<file path="config.mk">
export PLATFORM = asap7
export DESIGN_NAME = axis_cmd_sequencer
export DESIGN_NICKNAME = d
export VERILOG_FILES = /design/src/rtl/axis_seq_pkg.sv /design/src/rtl/seq_skid_buf.sv /design/src/rtl/axis_cmd_sequencer.sv
export SDC_FILE = /design/constraint.sdc
export NUM_CORES = 1
export LEC_CHECK = 0
export BUFFER_PORTS_ARGS = -buffer_cell BUFx3_ASAP7_75t_R
export CAP_MARGIN = 20
export CORE_MARGIN = 1
export CORE_UTILIZATION = 62
export CORNER = BC
export CTS_BUF_LIST = BUFx8_ASAP7_75t_R
export DETAILED_ROUTE_END_ITERATION = 16
export GPL_TIMING_DRIVEN = 0
export PLACE_DENSITY_LB_ADDON = 0.12
export SYNTH_ARGS = -nofsm -noshare
export SYNTH_HDL_FRONTEND = slang
export SYNTH_SLANG_ARGS = --single-unit
export TNS_END_PERCENT = 50
</file>
<file path="constraint.sdc">
# times in ps, capacitances in fF
create_clock -name aclk -period 1380 [get_ports aclk]
set_input_delay 138 -clock aclk [delete_from_list [all_inputs] [get_ports aclk]]
set_output_delay 138 -clock aclk [all_outputs]
set_load 0.5 [all_outputs]
</file>
<file path="src/rtl/axis_seq_pkg.sv">
// Shared definitions for the AXI-Stream command sequencer: opcodes,
// header field positions and the sequencer state encoding.
package axis_seq_pkg;

    localparam logic [7:0] OP_CLEAR = 8'h00;
    localparam logic [7:0] OP_LOAD  = 8'h01;
    localparam logic [7:0] OP_RUN   = 8'h02;
    localparam logic [7:0] OP_READ  = 8'h03;

    // Header layout: [63:56] opcode, [55:48] dest, [31:16] base, [15:0] len
    localparam int OPC_LSB  = 56;
    localparam int DEST_LSB = 48;
    localparam int BASE_LSB = 16;
    localparam int LEN_LSB  = 0;

    typedef enum logic [2:0] {
        S_IDLE,
        S_LOAD,
        S_RUN,
        S_WAIT_DONE,
        S_READ,
        S_DRAIN
    } seq_state_t;

endpackage

</file>
<file path="src/rtl/seq_skid_buf.sv">
// Two-entry readback buffer (data + last) between the memory read port and
// the S2MM FIFO; reports free slots so the read issuer never overruns it.
module seq_skid_buf (
    input  logic        aclk,
    input  logic        areset,
    input  logic        in_valid,
    input  logic [64:0] in_data,
    input  logic        out_ready,
    output logic        out_valid,
    output logic [64:0] out_data,
    output logic [1:0]  free_slots
);

    logic [64:0] ent_q [2];
    logic        rd_ptr_q;
    logic        wr_ptr_q;
    logic [1:0]  cnt_q;
    logic        pop;

    assign out_valid  = (cnt_q != 2'd0);
    assign out_data   = ent_q[rd_ptr_q];
    assign pop        = out_valid & out_ready;
    // A slot being popped this cycle counts as free, which keeps 1 word/cycle
    assign free_slots = 2'd2 - cnt_q + {1'b0, pop};

    always_ff @(posedge aclk or posedge areset) begin
        if (areset) begin
            ent_q[0] <= '0;
            ent_q[1] <= '0;
            rd_ptr_q <= 1'b0;
            wr_ptr_q <= 1'b0;
            cnt_q    <= 2'd0;
        end else begin
            if (in_valid) begin
                ent_q[wr_ptr_q] <= in_data;
                wr_ptr_q        <= ~wr_ptr_q;
            end
            if (pop)
                rd_ptr_q <= ~rd_ptr_q;
            cnt_q <= cnt_q + {1'b0, in_valid} - {1'b0, pop};
        end
    end

endmodule

</file>
<file path="src/rtl/axis_cmd_sequencer.sv">
// Command sequencer: pops headers/payload from MM2S, loads memories, runs the
// engine, reads memories back to S2MM. Define SEQ_TIMEOUT_EN for a done watchdog.
module axis_cmd_sequencer
    import axis_seq_pkg::*;
#(
    parameter int N_DEST         = 4,
    parameter int ADDR_W         = 16,
    parameter int TIMEOUT_CYCLES = 65535
) (
    input  logic                      aclk,
    input  logic                      areset,
    input  logic [63:0]               mm2s_data,
    input  logic                      mm2s_valid,
    output logic                      mm2s_ready,
    output logic [63:0]               s2mm_data,
    output logic                      s2mm_valid,
    input  logic                      s2mm_ready,
    output logic                      s2mm_last,
    output logic [N_DEST-1:0]         mem_wr_sel,
    output logic [ADDR_W-1:0]         mem_addr,
    output logic [63:0]               mem_wr_data,
    output logic                      mem_rd_en,
    output logic [$clog2(N_DEST)-1:0] mem_rd_sel,
    input  logic [63:0]               mem_rd_data,
    output logic                      start,
    input  logic                      done,
    output logic                      busy,
    output logic                      err
);

    localparam int         SEL_W    = $clog2(N_DEST);
    localparam logic [7:0] N_DEST_B = 8'(N_DEST);

    seq_state_t  state_q, state_d;
    logic [7:0]  hdr_opc, hdr_dest;
    logic [15:0] hdr_base, hdr_len;
    logic        hdr_dest_ok;
    logic        unused_hdr;

    logic [15:0]       rem_q;
    logic [ADDR_W-1:0] ptr_q;
    logic [SEL_W-1:0]  dest_q;
    logic              dest_ok_q;
    logic              rd_inflight_q, rd_last_q;
    logic [1:0]        free_slots;
    logic [64:0]       skid_out;
    logic              ready_i, hdr_hs, ld_hs, rd_issue, tmo;

    assign hdr_opc     = mm2s_data[OPC_LSB  +: 8];
    assign hdr_dest    = mm2s_data[DEST_LSB +: 8];
    assign hdr_base    = mm2s_data[BASE_LSB +: 16];
    assign hdr_len     = mm2s_data[LEN_LSB  +: 16];
    assign hdr_dest_ok = (hdr_dest < N_DEST_B);
    assign unused_hdr  = ^mm2s_data[47:32];

`ifdef SEQ_TIMEOUT_EN
    logic [31:0] to_cnt_q;

    always_ff @(posedge aclk or posedge areset) begin
        if (areset)
            to_cnt_q <= '0;
        else if (state_q == S_WAIT_DONE)
            to_cnt_q <= to_cnt_q + 32'd1;
        else
            to_cnt_q <= '0;
    end
`else
    localparam int unused_timeout = TIMEOUT_CYCLES;
`endif

    always_ff @(posedge aclk or posedge areset) begin
        if (areset) state_q <= S_IDLE;
        else        state_q <= state_d;
    end

    always_comb begin
        state_d  = state_q;
        ready_i  = 1'b0;
        start    = 1'b0;
        rd_issue = 1'b0;
        hdr_hs   = 1'b0;
        ld_hs    = 1'b0;
        tmo      = 1'b0;
        case (state_q)
            S_IDLE: begin
                ready_i = 1'b1;
                if (mm2s_valid) begin
                    hdr_hs = 1'b1;
                    case (hdr_opc)
                        OP_LOAD: state_d = S_LOAD;
                        OP_RUN:  state_d = S_RUN;
                        OP_READ: state_d = hdr_dest_ok ? S_READ : S_IDLE;
                        default: state_d = S_IDLE;
                    endcase
                end
            end
            S_LOAD: begin
                // Ready is withheld once len words are taken so len=0 pops nothing
                ready_i = (rem_q != 16'd0);
                ld_hs   = ready_i & mm2s_valid;
                if (rem_q == 16'd0 || (ld_hs && rem_q == 16'd1))
                    state_d = S_IDLE;
            end
            S_RUN: begin
                start   = 1'b1;
                state_d = S_WAIT_DONE;
            end
            S_WAIT_DONE: begin
                if (done)
                    state_d = S_IDLE;
`ifdef SEQ_TIMEOUT_EN
                else if (to_cnt_q == 32'(TIMEOUT_CYCLES - 1)) begin
                    tmo     = 1'b1;
                    state_d = S_IDLE;
                end
`endif
            end
            S_READ: begin
                // Leave room for the read already in flight
                rd_issue = (rem_q != 16'd0) && (free_slots > {1'b0, rd_inflight_q});
                if (rem_q == 16'd0)
                    state_d = S_IDLE;
                else if (rd_issue && rem_q == 16'd1)
                    state_d = S_DRAIN;
            end
            S_DRAIN: begin
                if (!rd_inflight_q && !s2mm_valid)
                    state_d = S_IDLE;
            end
            default: state_d = S_IDLE;
        endcase
    end

    assign mm2s_ready = ready_i & ~areset;
    assign mem_rd_en  = rd_issue;
    assign busy       = (state_q != S_IDLE);

    always_ff @(posedge aclk or posedge areset) begin
        if (areset) begin
            mem_wr_sel    <= '0;
            mem_addr      <= '0;
            mem_wr_data   <= '0;
            mem_rd_sel    <= '0;
            err           <= 1'b0;
            rem_q         <= '0;
            ptr_q         <= '0;
            dest_q        <= '0;
            dest_ok_q     <= 1'b0;
            rd_inflight_q <= 1'b0;
            rd_last_q     <= 1'b0;
        end else begin
            mem_wr_sel    <= '0;
            rd_inflight_q <= rd_issue;
            if (rd_issue) begin
                rd_last_q <= (rem_q == 16'd1);
                rem_q     <= rem_q - 16'd1;
                mem_addr  <= mem_addr + ADDR_W'(1);
            end
            if (ld_hs) begin
                mem_wr_sel  <= dest_ok_q ? (N_DEST'(1) << dest_q) : '0;
                mem_addr    <= ptr_q;
                mem_wr_data <= mm2s_data;
                ptr_q       <= ptr_q + ADDR_W'(1);
                rem_q       <= rem_q - 16'd1;
            end
            if (hdr_hs) begin
                rem_q     <= hdr_len;
                ptr_q     <= ADDR_W'(hdr_base);
                dest_q    <= hdr_dest[SEL_W-1:0];
                dest_ok_q <= hdr_dest_ok;
                case (hdr_opc)
                    OP_CLEAR: err <= 1'b0;
                    OP_LOAD:  if (!hdr_dest_ok) err <= 1'b1;
                    OP_RUN:   ;
                    OP_READ: begin
                        if (!hdr_dest_ok) begin
                            err <= 1'b1;
                        end else begin
                            mem_addr   <= ADDR_W'(hdr_base);
                            mem_rd_sel <= hdr_dest[SEL_W-1:0];
                        end
                    end
                    default:  err <= 1'b1;
                endcase
            end
            if (tmo)
                err <= 1'b1;
        end
    end

    seq_skid_buf u_skid (
        .aclk       (aclk),
        .areset     (areset),
        .in_valid   (rd_inflight_q),
        .in_data    ({rd_last_q, mem_rd_data}),
        .out_ready  (s2mm_ready),
        .out_valid  (s2mm_valid),
        .out_data   (skid_out),
        .free_slots (free_slots)
    );

    assign s2mm_data = skid_out[63:0];
    assign s2mm_last = skid_out[64] & s2mm_valid;

endmodule

</file>
<file path="asap7_excerpts/config.mk">
# Some lines of asap7/config.mk
# The design's config.mk overrides what is set with ?=.
export DONT_USE_CELLS          = *x1p*_ASAP7* *xp*_ASAP7*
export DONT_USE_CELLS          += SDF* ICG*
export MIN_ROUTING_LAYER       ?= M2
export MIN_CLK_ROUTING_LAYER   ?= M4
export MAX_ROUTING_LAYER       ?= M7
</file>
<file path="asap7_excerpts/tech.lef">
# Some lines of asap7/lef/asap7_tech_1x_201209.lef
LAYER M2
  TYPE ROUTING ;
  DIRECTION HORIZONTAL ;
  WIDTH 0.018 ;
  PITCH 0.045 0.036 ;
END M2
LAYER M3
  TYPE ROUTING ;
  DIRECTION VERTICAL ;
  PITCH 0.036 ;
  WIDTH 0.018 ;
END M3
LAYER M4
  TYPE ROUTING ;
  DIRECTION HORIZONTAL ;
  PITCH 0.048 ;
  WIDTH 0.024 ;
END M4
LAYER M5
  TYPE ROUTING ;
  DIRECTION VERTICAL ;
  PITCH 0.048 ;
  WIDTH 0.024 ;
END M5
LAYER M6
  TYPE ROUTING ;
  DIRECTION HORIZONTAL ;
  PITCH 0.064 ;
  WIDTH 0.032 ;
END M6
LAYER M7
  TYPE ROUTING ;
  DIRECTION VERTICAL ;
  PITCH 0.064 ;
  WIDTH 0.032 ;
  TYPE ROUTING ;
  DIRECTION VERTICAL ;
END M7
# Some lines of asap7/lef/asap7sc7p5t_28_R_1x_220121a.lef
SITE asap7sc7p5t
  CLASS CORE ;
  SIZE 0.054 BY 0.270 ;
END asap7sc7p5t
</file>
<file path="asap7_excerpts/setRC.tcl">
# Some lines of asap7/setRC.tcl
# Resistance in kohm and capacitance in fF, per um of wire. Final timing uses extracted values instead.
set_layer_rc -layer M2 -resistance 4.62311E-02 -capacitance 1.84542E-01
set_layer_rc -layer M3 -resistance 3.63251E-02 -capacitance 1.53955E-01
set_layer_rc -layer M4 -resistance 2.03083E-02 -capacitance 1.89434E-01
set_layer_rc -layer M5 -resistance 1.93005E-02 -capacitance 1.71593E-01
set_layer_rc -layer M6 -resistance 1.18619E-02 -capacitance 1.76146E-01
set_layer_rc -layer M7 -resistance 1.25311E-02 -capacitance 1.47030E-01
set_wire_rc -signal -resistance 3.23151E-02 -capacitance 1.73323E-01
set_wire_rc -clock -resistance 5.13971E-02 -capacitance 1.44549E-01
</file>
<file path="asap7_excerpts/cells.lib">
/* Parts of the Liberty data used for synthesis and timing (excerpt, values as in the source). It
   holds, for a selection of cell families, the type with the most total area after synthesis (run
   1). It also covers part of the worst setup path after layout (run 1). Delay tables are given for
   some arcs of that path, cut to the rows and columns near its slews and loads. All files have the
   units and conditions of the first. Everything else is left out. */
/* asap7/lib/NLDM/asap7sc7p5t_INVBUF_RVT_FF_nldm_220122.lib.gz */
library (asap7sc7p5t_INVBUF_RVT_FF_nldm_211120) {
  delay_model : table_lookup;
  capacitive_load_unit (1,ff);
  leakage_power_unit : "1pW";
  time_unit : "1ps";
  voltage_unit : "1V";
  nom_temperature : 0;
  nom_voltage : 0.77;
  operating_conditions (PVT_0P77V_0C) {
    process : 1;
    temperature : 0;
    voltage : 0.77;
  }
  lu_table_template (delay_template_7x7_x1) {
    variable_1 : input_net_transition;
    variable_2 : total_output_net_capacitance;
  }
  cell (BUFx3_ASAP7_75t_R) {
    area : 0.08748;
    pin (Y) {
      direction : output;
      function : "A";
      timing () {
        related_pin : "A";
        timing_sense : positive_unate;
        timing_type : combinational;
        cell_rise (delay_template_7x7_x1) {
          index_1 ("5, 10");
          index_2 ("1.44, 2.88, 5.76");
          values ( \
            "11.5991, 13.2707, 16.1685", \
            "13.1278, 14.7776, 17.6644" \
          );
        }
      }
    }
    pin (A) {
      direction : input;
      capacitance : 0.693513;
      rise_capacitance : 0.693366;
      fall_capacitance : 0.693513;
    }
  }
  cell (INVx1_ASAP7_75t_R) {
    area : 0.04374;
    leakage_power () {
      value : 32.6162;
    }
    pin (Y) {
      direction : output;
      function : "!A";
    }
    pin (A) {
      direction : input;
      capacitance : 0.683716;
      rise_capacitance : 0.683678;
      fall_capacitance : 0.683716;
    }
  }
  cell (INVx2_ASAP7_75t_R) {
    area : 0.05832;
    pin (Y) {
      direction : output;
      function : "!A";
      timing () {
        related_pin : "A";
        timing_sense : negative_unate;
        timing_type : combinational;
        cell_fall (delay_template_7x7_x1) {
          index_1 ("20, 40");
          index_2 ("5.76, 11.52");
          values ( \
            "14.151, 21.0103", \
            "18.3764, 26.9845" \
          );
        }
      }
    }
    pin (A) {
      direction : input;
      capacitance : 1.32045;
      rise_capacitance : 1.31949;
      fall_capacitance : 1.32045;
    }
  }
}
/* asap7/lib/NLDM/asap7sc7p5t_OA_RVT_FF_nldm_211120.lib.gz */
library (asap7sc7p5t_OA_RVT_FF_nldm_211120) {
  cell (OA21x2_ASAP7_75t_R) {
    area : 0.10206;
    leakage_power () {
      value : 118.393;
    }
    pin (Y) {
      direction : output;
      function : "(A1 * B) + (A2 * B)";
    }
    pin (A1) {
      direction : input;
      capacitance : 0.618357;
      rise_capacitance : 0.61012;
      fall_capacitance : 0.618357;
    }
    pin (A2) {
      direction : input;
      capacitance : 0.64849;
      rise_capacitance : 0.64849;
      fall_capacitance : 0.648421;
    }
    pin (B) {
      direction : input;
      capacitance : 0.636321;
      rise_capacitance : 0.636321;
      fall_capacitance : 0.629252;
    }
  }
}
/* asap7/lib/NLDM/asap7sc7p5t_SIMPLE_RVT_FF_nldm_211120.lib.gz */
library (asap7sc7p5t_SIMPLE_RVT_FF_nldm_250407) {
  lu_table_template (delay_template_7x7) {
    variable_1 : input_net_transition;
    variable_2 : total_output_net_capacitance;
  }
  cell (AND3x1_ASAP7_75t_R) {
    area : 0.08748;
    pin (Y) {
      direction : output;
      function : "(A * B * C)";
      timing () {
        related_pin : "C";
        timing_sense : positive_unate;
        timing_type : combinational;
        cell_fall (delay_template_7x7) {
          index_1 ("20, 40, 80");
          index_2 ("2.88, 5.76, 11.52");
          values ( \
            "21.5274, 28.2997, 41.6746", \
            "25.6933, 32.5355, 45.9396", \
            "31.4229, 38.2771, 51.6962" \
          );
        }
      }
    }
    pin (A) {
      direction : input;
      capacitance : 0.653322;
      rise_capacitance : 0.652422;
      fall_capacitance : 0.653322;
    }
    pin (B) {
      direction : input;
      capacitance : 0.612447;
      rise_capacitance : 0.612447;
      fall_capacitance : 0.601276;
    }
    pin (C) {
      direction : input;
      capacitance : 0.645417;
      rise_capacitance : 0.645417;
      fall_capacitance : 0.633478;
    }
  }
  cell (NAND2x1_ASAP7_75t_R) {
    area : 0.08748;
    cell_leakage_power : 73.0228;
    leakage_power () {
      value : 73.0228;
    }
    pin (Y) {
      direction : output;
      function : "(!A) + (!B)";
      timing () {
        related_pin : "B";
        timing_sense : negative_unate;
        timing_type : combinational;
        cell_fall (delay_template_7x7) {
          index_1 ("5, 10");
          index_2 ("1.44, 2.88, 5.76, 11.52");
          values ( \
            "6.60964, 9.56679, 15.401, 26.994", \
            "8.04685, 11.0664, 16.9149, 28.5445" \
          );
        }
      }
    }
    pin (A) {
      direction : input;
      capacitance : 1.07898;
      rise_capacitance : 1.07898;
      fall_capacitance : 1.04531;
    }
    pin (B) {
      direction : input;
      capacitance : 1.08055;
      rise_capacitance : 1.07894;
      fall_capacitance : 1.08055;
    }
  }
  cell (NAND2x2_ASAP7_75t_R) {
    area : 0.1458;
    pin (Y) {
      direction : output;
      function : "(!A) + (!B)";
      timing () {
        related_pin : "A";
        timing_sense : negative_unate;
        timing_type : combinational;
        cell_rise (delay_template_7x7) {
          index_1 ("20, 40, 80");
          index_2 ("5.76, 11.52, 23.04");
          values ( \
            "18.7669, 26.515, 41.8539", \
            "24.8643, 33.517, 48.88", \
            "33.5988, 44.9362, 62.9085" \
          );
        }
      }
    }
    pin (A) {
      direction : input;
      capacitance : 2.09909;
      rise_capacitance : 2.09909;
      fall_capacitance : 2.03619;
    }
    pin (B) {
      direction : input;
      capacitance : 2.22176;
      rise_capacitance : 2.21795;
      fall_capacitance : 2.22176;
    }
  }
  cell (OR3x1_ASAP7_75t_R) {
    area : 0.08748;
    cell_leakage_power : 72.8067;
    leakage_power () {
      value : 72.8067;
    }
    pin (Y) {
      direction : output;
      function : "(A) + (B) + (C)";
    }
    pin (A) {
      direction : input;
      capacitance : 0.653695;
      rise_capacitance : 0.653695;
      fall_capacitance : 0.652467;
    }
    pin (B) {
      direction : input;
      capacitance : 0.613187;
      rise_capacitance : 0.60146;
      fall_capacitance : 0.613187;
    }
    pin (C) {
      direction : input;
      capacitance : 0.646268;
      rise_capacitance : 0.633163;
      fall_capacitance : 0.646268;
    }
  }
  cell (XOR2x2_ASAP7_75t_R) {
    area : 0.16038;
    pin (Y) {
      direction : output;
      function : "(A * !B) + (!A * B)";
      timing () {
        related_pin : "B";
        timing_sense : non_unate;
        timing_type : combinational;
        cell_rise (delay_template_7x7) {
          index_1 ("10, 20, 40");
          index_2 ("1.44, 2.88, 5.76");
          values ( \
            "25.3921, 28.0178, 32.4869", \
            "28.3523, 30.9757, 35.4471", \
            "32.7811, 35.3928, 39.8584" \
          );
        }
      }
    }
    pin (A) {
      direction : input;
      capacitance : 0.995826;
      rise_capacitance : 0.918719;
      fall_capacitance : 0.995826;
    }
    pin (B) {
      direction : input;
      capacitance : 1.08174;
      rise_capacitance : 1.08174;
      fall_capacitance : 1.0752;
    }
  }
}
/* asap7/lib/NLDM/asap7sc7p5t_SEQ_RVT_FF_nldm_220123.lib */
library (asap7sc7p5t_SEQ_RVT_FF_nldm_220123) {
  cell (DFFASRHQNx1_ASAP7_75t_R) {
    area : 0.37908;
    leakage_power () {
      value : 190.671;
    }
    pin (QN) {
      direction : output;
      function : "IQN";
    }
    pin (CLK) {
      direction : input;
      capacitance : 0.503152;
      rise_capacitance : 0.503152;
      fall_capacitance : 0.502958;
    }
    pin (D) {
      direction : input;
      capacitance : 0.623429;
      rise_capacitance : 0.623429;
      fall_capacitance : 0.620511;
    }
    pin (RESETN) {
      direction : input;
      capacitance : 0.802909;
      rise_capacitance : 0.802909;
      fall_capacitance : 0.800303;
    }
    pin (SETN) {
      direction : input;
      capacitance : 1.16446;
      rise_capacitance : 1.16211;
      fall_capacitance : 1.16446;
    }
    ff (IQN,IQNN) {
      clear : "!SETN";
      clocked_on : "CLK";
      next_state : "!D";
      preset : "!RESETN";
    }
  }
}
</file>
## Use of the excerpt's cells after synthesis (run 1)

Cells by type:

| library cell | count | area of all instances (um2) |
|---|---|---|
| DFFASRHQNx1 | 261 | 98.940 |
| OA21x2 | 278 | 28.373 |
| NAND2x1 | 213 | 18.633 |
| INVx1 | 191 | 8.354 |
| OR3x1 | 88 | 7.698 |
| AND3x1 | 28 | 2.449 |
| XOR2x2 | 5 | 0.802 |
| BUFx3 | 7 | 0.612 |
| NAND2x2 | 1 | 0.146 |
| INVx2 | 1 | 0.058 |
| types not in the excerpt (27) | 302 | 30.822 |
| total | 1375 | 196.888 |

## Cell delays on the worst setup path of the routed design (run 1)

Extracted parasitics: loads include the wires, and delays are computed at the effective capacitance, not at the whole load.

- Kind: in2out
- Input arrival: 138.0 ps

Arc by arc:

| library cell | timing arc | edge in and out | wire delay to the input (ps) | input transition (ps) | load capacitance (fF) | cell delay (ps) | arrival at the output (ps) |
|---|---|---|---|---|---|---|---|
| BUFx3 | A->Y | rise->rise | 0.1 | 0.5 | 5.70 | 14.2 | 152.3 |
| XOR2x2 | B->Y | rise->rise | 1.4 | 15.8 | 1.23 | 26.7 | 180.4 |
| NAND2x1 | B->Y | rise->fall | 0.1 | 8.4 | 3.67 | 12.0 | 192.5 |
| AND3x1 | C->Y | fall->fall | 0.2 | 22.6 | 4.84 | 26.3 | 219.0 |
| NAND2x2 | A->Y | fall->rise | 0.6 | 27.6 | 6.20 | 21.5 | 241.1 |
| INVx2 | A->Y | rise->fall | 0.4 | 27.3 | 8.11 | 18.0 | 259.5 |
| BUFx3 | A->Y | fall->fall | 1.9 | 27.7 | 1.88 | 19.1 | 280.5 |

- Arrival time: 280.7 ps
- Required time: 1242.0 ps
- Slack: 961.3 ps

==> flow_summary.yaml, run 1 <==
sta:
  rsz0062_at_grt: "false"
  max_clock_freq_mhz: 2388
  fin_crit_sh_pct: 30.34
  drv_slew: 0
  worst_slack_ps: 961.3
  worst_slew_pin_slew_ps: 100.8
  final_hold_viol_count: 0
  post-route-min-period_ps: 418.7
  fin_tns_setup_ps: 0
  slew_headroom_pct: 68.50
  setup_viol: 0
  timing.hold.ws_ps: 39.66
  skew_ps: 4.549
worst_setup_path:
  critical_path_class: "input port to primary output"
  slowest_delay_ps: 27
  crit_slowest_cell: "XOR2x2"
  path_max_fanout: 9
  cp_common_cell: "BUFx3"
  worst_ep_arrival_time_ps: 281
  crit_path_end_kind: "primary output"
  worstPathRequired_ps: 1242
  reg2reg_slack_ps: 1107
  start_kind: "input port"
  crit_chain: "BUFx3 > XOR2x2 > NAND2x1 > AND3x1 > NAND2x2 > INVx2 > BUFx3"
clocking:
  cts_setup_buffers: 0
  clk_pin_slew_ps: 12
  cts_hold_buf: 0
  numCtsBuffers: 29
  htree_levels: 1
  clk_latency_ps: 64
  cts.repair.resized: 0
  clkSinkCount: 261
  cts_tree: "built"
  cts_root_buf: "BUFx8"
  ctsLongestPathBuffers: 3
detailed_routing:
  dr.pass1.iters: 4
  viasPerCell: 7.109
  detail_route.wl_per_cell_um: 2.162
  ant_nets: 0
  initialDrtViolationCount: 336
  wl_um: 4565
  drc_errors: 0
  via_count: 15010
synthesis:
  ys_seq_area_share_pct: 50.25
  synthDistinctLibCells: 37
  ys_ff_latch: 261
  synthCells: 1375
  synth_flop_cell: "DFFASRHQNx1"
  synth_top_cell_by_area: "DFFASRHQNx1"
  async_flop_share_pct: 100.0
  yosysMostFrequentCell: "OA21x2"
  synth.area.top_cells: "DFFASRHQNx1, OA21x2, NAND2x1"
  ys_warn_count: 1
  avgSynthCellArea_um2: 0.1432
  syn-cell-area_um2: 196.9
  synth_top_area_share_pct: 50.25
  yosys-top-cells-count: "OA21x2, DFFASRHQNx1, NAND2x1"
floorplanning:
  core-area_um2: 311.8
  die_width_um: 19.82
  rows: 65
  initial_core_util_pct: 63.15
  io_pins: 290
  die_h_um: 19.82
  die_area_um2: 392.8
power:
  cellPowerDensity_mw_per_mm2: 6411
  ir_worst_vdd_mv: 1.476
  p_leak_nw: 125.4
layout:
  area_delta_synth_final_pct: 25.04
  nNetsFinal: 2093
  drive_gt1_share_pct: 38.47
  antennaDiodeCount: 0
global_route:
  grt_max_degree: 61
  global_route.usage.total_pct: 13.76
  grt_pass1_wl_um: 6976
  grt.overflow.total: 0
  grt_pass1_vias: 13890
job:
  maxCapViolCount: 0
placed_design:
  place_congestion: 0.5915
  io_buffers: 289
  dp_hpwl_um: 3427
  post-place-ws_ps: 966.4
status:
  status: "completed"
worst_hold_path:
  hp-class: "flip-flop to flip-flop"
## area by class of cell
type                       instances  area (um2)
buffer                            89       6.678
clock buffer                      37       6.474
clock inverter                    15      0.7436
fill                            1615       65.61
inverter                         192       8.442
multi-input combinational        832       82.81
sequential                       261       98.94
tap                              130       3.791
tie                              261       11.42
timing repair buffer             294       26.89
## worst max-delay path: cells and delay by family
family,cells,cell delay (ps)
buffers and inverters,3,51
and+or+nand+nor,3,60
xor gates and xnor gates,1,27
## stage by stage
stage          utilization (%)  std cells  power [mW]  instance area, um2
2_1_floorplan                -       1635       1.131               208.3
3_3_place_gp             76.12       2054       1.353               237.3
3_5_place_dp             76.64       2059       1.356               239.0
4_1_cts                  78.96       2111       1.578               246.2
5_1_grt                  78.96       2111       1.625               246.2
6_report                 78.96       2111       1.578               246.2
## registers in the layout, indices dropped and copies added (netlist names)
signal           count
err                  1
mem_rd_sel           2
u_skid.rd_ptr_q      1
u_skid.cnt_q         2
dest_ok_q            1
u_skid.ent_q       130
ptr_q               16
state_q              3
rem_q               16
rd_inflight_q        1
rd_last_q            1
mem_wr_sel           4
u_skid.wr_ptr_q      1
mem_addr            16
mem_wr_data         64
dest_q               2
## cell families (layout without fill, tap and decap cells)
| family | count (synthesis) | count (layout) | synth area share (%) |
|---|---|---|---|
| compound gates | 403 | 403 | 21.61 |
| xor+xnor | 19 | 19 | 1.548 |
| buf+inv | 281 | 627 | 7.664 |
| flops | 261 | 261 | 50.25 |
| other cells | 1 | 261 | 0.02222 |
| simple gates | 410 | 410 | 18.91 |
## placed cells by master, fill, tap and decap left out, types with 13 or more instances in the layout
| cell type | n |
|---|---|
| AND3x1 | 28 |
| TIEHIx1 | 261 |
| XNOR2x2 | 14 |
| DFFASRHQNx1 | 261 |
| NAND2x1 | 213 |
| INVx1 | 201 |
| OR3x1 | 88 |
| BUFx3 | 296 |
| BUFx8 | 37 |
| OR4x1 | 14 |
| AO32x1 | 13 |
| AO21x1 | 48 |
| BUFx2 | 80 |
| AOI21x1 | 13 |
| OA21x2 | 278 |
| NOR2x1 | 14 |
## worst paths after layout
kind                                          end  depth (start not counted)       start
worst max-delay path                    mem_rd_en                          7  s2mm_ready
worst min-delay path                     rem_q[7]                          1    rem_q[7]
worst max register to register       mem_addr[13]                          7    rem_q[0]
worst min register to register           rem_q[7]                          1    rem_q[7]
max in group asynchronous       u_skid.ent_q[103]                          5      areset
min in group asynchronous         mem_wr_data[14]                          2      areset
## layer usage
layer	wire, um	global-route usage, %	vias to the layer above	part of all wire, %
M1	-	-	5460	-
M3	2317	29.66	1254	51
M4	649	3.646	232	14
M6	0	0	2	0
M2	1354	29.92	8057	30
M7	0	0	-	0
M5	244	4.133	2	5.3
## power breakdown
part,internal [mW],switching (mW),leakage (nW)
Combinational,0.456,0.306,88.6
Sequential,0.489,0.104,30.8
Clock,0.123,0.100,5.97
(Power assumes the default switching activity.)
==> inputs of run 2 (changes only) <==
Settings changed: CORE_UTILIZATION 62 to 58.
Clock period 1380 ps to 420 ps, I/O delays scaled along.
==> run 2 against run 1 <==
Final cell count grew 4.8%. Critical path type is now flip-flop to primary output. Count of clock-buffer cells in the layout grew 2. Die area grew 6.2%. Largest cell class unchanged. Sequential share of layout area shrank 1.1 points. Power grew to 3.3 times the previous value. Utilization shrank 2.8 points. Critical path depth shrank 1. First-iteration DRC count grew 1.5%. Combinational power grew to 3.3 times the previous value.
==> flow_summary.yaml, run 2 (same netlist as run 1, synthesis figures left out) <==
clocking:
  cts_root_buf: "BUFx8"
  cts.repair.resized: 0
  cts_tree: "built"
  clk_latency_ps: 64
  clkSinkCount: 261
  htree_levels: 1
  numCtsBuffers: 30
  ctsLongestPathBuffers: 3
  clk_pin_slew_ps: 12
floorplanning:
  core-area_um2: 332.1
  die_width_um: 20.42
  io_pins: 290
  die_h_um: 20.42
  die_area_um2: 417.1
  rows: 67
  initial_core_util_pct: 59.28
sta:
  post-route-min-period_ps: 319.2
  drv_slew: 0
  timing.hold.ws_ps: 2.641
  final_hold_viol_count: 0
  fin_crit_sh_pct: 76.00
  setup_viol: 0
  skew_ps: 4.463
  slew_headroom_pct: 47.86
  worst_slew_pin_slew_ps: 166.9
  rsz0062_at_grt: "false"
  fin_tns_setup_ps: 0
  max_clock_freq_mhz: 3133
detailed_routing:
  dr.pass1.iters: 4
  wl_um: 4663
  initialDrtViolationCount: 341
  ant_nets: 0
  drc_errors: 0
  via_count: 15450
  viasPerCell: 6.984
  detail_route.wl_per_cell_um: 2.108
layout:
  antennaDiodeCount: 0
  drive_gt1_share_pct: 41.39
  mostFrequentLayoutCell: "BUFx3"
  top_regs: "u_skid.ent_q: 130 flops, mem_wr_data: 64 flops"
  nNetsFinal: 2191
  area_delta_synth_final_pct: 28.44
  final_cell_mix: "BUFx3, OA21x2, DFFASRHQNx1, TIEHIx1, NAND2x1"
  largest_reg_flops: 130
  regMostFlops: "u_skid.ent_q"
global_route:
  global_route.usage.total_pct: 13.50
  grt.overflow.total: 0
  grt_pass1_wl_um: 7315
  grt_pass1_vias: 14470
  grt_max_degree: 98
placed_design:
  io_buffers: 289
  place_congestion: 0.5951
  dp_hpwl_um: 3375
worst_setup_path:
  path_buf_inv: 2
  crit_chain: "AND4x2 > AND4x2 > NOR2x2 > NAND2x2 > INVx2 > BUFx3"
  cp_common_cell: "AND4x2"
  path_max_fanout: 9
  worstPathRequired_ps: 378
  worst_ep_arrival_time_ps: 277
  start_kind: "flip-flop"
  crit_slowest_cell: "DFFASRHQNx1"
  critical_path_class: "flip-flop to primary output"
  crit_path_end_kind: "primary output"
  cp_top_family: "simple AND/OR/NAND/NOR gates"
  slowest_delay_ps: 57
job:
  maxCapViolCount: 0
power:
  ir_worst_vdd_mv: 4.698
  p_leak_nw: 129.0
  cellPowerDensity_mw_per_mm2: 20650
status:
  status: "completed"
worst_hold_path:
  hp-class: "input port to asynchronous set/reset pin"
## run 2: final cells by class
class | count | area (um2)
fillers | 1723 | 79.24
plain buffers | 89 | 6.678
inverters | 192 | 8.471
well taps | 134 | 3.907
tie cells | 261 | 11.42
repair buffers | 391 | 33.21
clock buffers | 39 | 6.823
multi-input cells | 832 | 82.81
flip-flops and latches | 261 | 98.94
clock inverters | 13 | 0.6269
## run 2: power breakdown
part	switching (mW)	internal, mW
registers	0.342	1.61
clock network	0.329	0.424
logic	1.01	1.51
total	1.68	3.54
## run 2: per-stage QoR
step	cell area, um2	instances	setup WS, ps	util, %	total power, mW
2_1_floorplan	208.3	1635	133.7	-	3.703
3_3_place_gp	237.5	2058	46.08	71.50	4.433
4_1_cts	252.8	2211	102.1	76.12	5.225
5_1_grt	252.9	2212	92.84	76.14	5.388
6_report	252.9	2212	100.8	76.14	5.222
3_5_place_dp	238.2	2060	152.8	71.70	4.454
## run 2: worst reg2reg max path, stage by stage, from the launching register on
cell	delay, ps
DFFASRHQNx1	57
AND4x2	40
AND4x2	39
BUFx3	27
BUFx2	33
BUFx2	31
OR3x1	16
OA21x2	15
## run 2: path summary, 6_finish.rpt
kind                                         end          start  slack, ps  cells past startpoint
worst max register to register   mem_wr_data[16]       rem_q[0]        147                      7
worst min register to register          rem_q[7]       rem_q[7]         39                      1
worst max-delay path                   mem_rd_en       rem_q[0]        101                      6
worst min-delay path             mem_wr_data[15]         areset          3                      2
min in group aclk                      rem_q[12]  mm2s_data[12]          3                      3
max in group asynchronous       u_skid.ent_q[98]         areset        310                      3
## run 2: routing by layer
layer  share of wire (%)  track usage [%]  wire length, um  up-vias
M4                    14            3.067              638      217
M6                     0                0                0        0
M7                     0                0                0        -
M1                     -                -                -     5655
M3                    51            29.34             2401     1251
M5                   4.5            3.336              209        0
M2                    30            30.20             1414     8326
## run 2: what timing repair did
item | CTS | global route
endpoints found under the hold margin | 162 | 1
setup buffers | 0 | 0
hold buffers | 99 | 1
==> inputs of run 3 (changes only) <==
Clock period 420 ps to 315 ps, I/O delays scaled along.
==> run 3 against run 2 <==
Worst setup slack got worse by 93 ps. Highest routed layer is now M6. Sequential share of layout area is 1.4 points lower. Clock power grew 33%. Power increased by 34%. Count of clock-buffer cells in the layout unchanged.
==> flow_summary.yaml, run 3 (same netlist as run 1, synthesis figures left out) <==
clocking:
  cts_root_buf: "BUFx8"
  cts_tree: "built"
  htree_levels: 1
  clk_latency_ps: 64
  clkSinkCount: 261
  cts.repair.resized: 0
  numCtsBuffers: 30
  clk_pin_slew_ps: 12
  ctsLongestPathBuffers: 3
worst_setup_path:
  start_kind: "flip-flop"
  crit_chain: "AND4x2 > AND4x2 > NOR2x2 > NAND2x2 > INVx2 > BUFx3"
  critical_path_class: "flip-flop to primary output"
  crit_slowest_cell: "DFFASRHQNx1"
  crit_path_end_kind: "primary output"
  slowest_delay_ps: 56
  worstPathRequired_ps: 284
  cp_common_cell: "AND4x2"
  path_max_fanout: 9
  worst_ep_arrival_time_ps: 275
detailed_routing:
  m3_length_um: 2500
  drc_errors: 0
  viasPerCell: 6.928
  ant_nets: 0
  wl_m2_um: 1446
  via_count: 16200
  wl_um: 4842
  initialDrtViolationCount: 398
  dr.pass1.iters: 4
  routed.top_layer: "M6"
  detail_route.wl_per_cell_um: 2.071
  m4_length_um: 661
sta:
  drv_slew: 0
  timing.hold.ws_ps: 2.837
  post-route-min-period_ps: 306.7
  fin_tns_setup_ps: 0
  max_clock_freq_mhz: 3260
  rsz0062_at_grt: "false"
  worst_slew_pin_slew_ps: 165.1
  slew_headroom_pct: 48.40
  setup_viol: 0
  final_hold_viol_count: 0
  skew_ps: 4.846
  fin_crit_sh_pct: 97.38
worst_hold_path:
  hp-class: "input port to flip-flop"
power:
  total_power_mw: 7.023
  ir_worst_vdd_mv: 6.868
  cellPowerDensity_mw_per_mm2: 26790
  p_leak_nw: 134.6
status:
  status: "completed"
floorplanning:
  die_area_um2: 417.1
  io_pins: 290
  core-area_um2: 332.1
  die_h_um: 20.42
  initial_core_util_pct: 59.28
  rows: 67
  die_width_um: 20.42
global_route:
  grt_pass1_wl_um: 7616
  grt_max_degree: 98
  global_route.usage.total_pct: 14.00
  grt.overflow.total: 0
  grt_pass1_vias: 15270
layout:
  nNetsFinal: 2317
  final_area_um2: 262.1
  top_regs: "u_skid.ent_q: 130 flops, mem_wr_data: 64 flops"
  finalNonFillerCells: 2338
  drive_gt1_share_pct: 44.74
  final_cell_mix: "BUFx2, BUFx3, OA21x2"
  mostFrequentLayoutCell: "BUFx2"
  area_delta_synth_final_pct: 33.12
  largest_reg_flops: 130
  antennaDiodeCount: 0
  regMostFlops: "u_skid.ent_q"
placed_design:
  placed_area_um2: 238.2
  io_buffers: 289
  dp.cells: 2060
  place_congestion: 0.5951
  dp_hpwl_um: 3375
job:
  maxCapViolCount: 0
==> run 3: what timing repair did <==
action,in CTS,in global routing
hold buffers,224,0
endpoints found under the setup margin,0,1
setup buffers,0,2
hold endpoints to repair,321,0
==> run 3: worst max-delay path, delay by kind of cell (launching register included) <==
family | cells | cell delay [ps]
buffers and inverters | 2 | 36
flip-flops | 1 | 56
AND/OR/NAND/NOR | 4 | 113
==> run 3: stage by stage <==
step | utilization [%] | worst slack [ps]
floorplan | - | 39.17
global route | 78.92 | 1.028
CTS | 78.86 | 7.577
detailed placement | 71.70 | 47.78
finish | 78.92 | 8.260
global placement | 71.50 | -48.42
==> run 3: area by class of cell <==
type / instances / area, um2
flip-flops and latches: 261 / 98.94
multi-input cells: 832 / 82.81
repair buffers: 517 / 42.43
fillers: 1624 / 70.03
well taps: 134 / 3.907
tie cells: 261 / 11.42
inverters: 192 / 8.471
clock inverters: 13 / 0.6269
plain buffers: 89 / 6.678
clock buffers: 39 / 6.823
==> run 3: final timing paths <==
kind,from,cells past startpoint,to,slack [ps]
worst max-delay path,rem_q[1],6,mem_rd_en,8
worst min-delay path,s2mm_ready,3,u_skid.rd_ptr_q,3
worst max register to register,rem_q[1],7,mem_wr_data[17],42
worst min register to register,rem_q[7],1,rem_q[7],39
max in group asynchronous,areset,4,u_skid.ent_q[48],203
min in group asynchronous,areset,3,mem_wr_data[15],3
==> run 3: power by group <==
| part | total [mW] | internal, mW | switching (mW) |
|---|---|---|---|
| Combinational | 3.42 | 2.04 | 1.37 |
| Sequential | 2.60 | 2.14 | 0.456 |
| Clock | 1.00 | 0.566 | 0.438 |
| Total | 7.02 | 4.75 | 2.27 |
==> run 3: per-layer routing <==
layer,vias up,track usage (%)
M1,5907,-
M2,8675,30.72
M3,1361,30.85
M4,253,3.321
M5,2,3.405
M6,0,0
M7,-,0
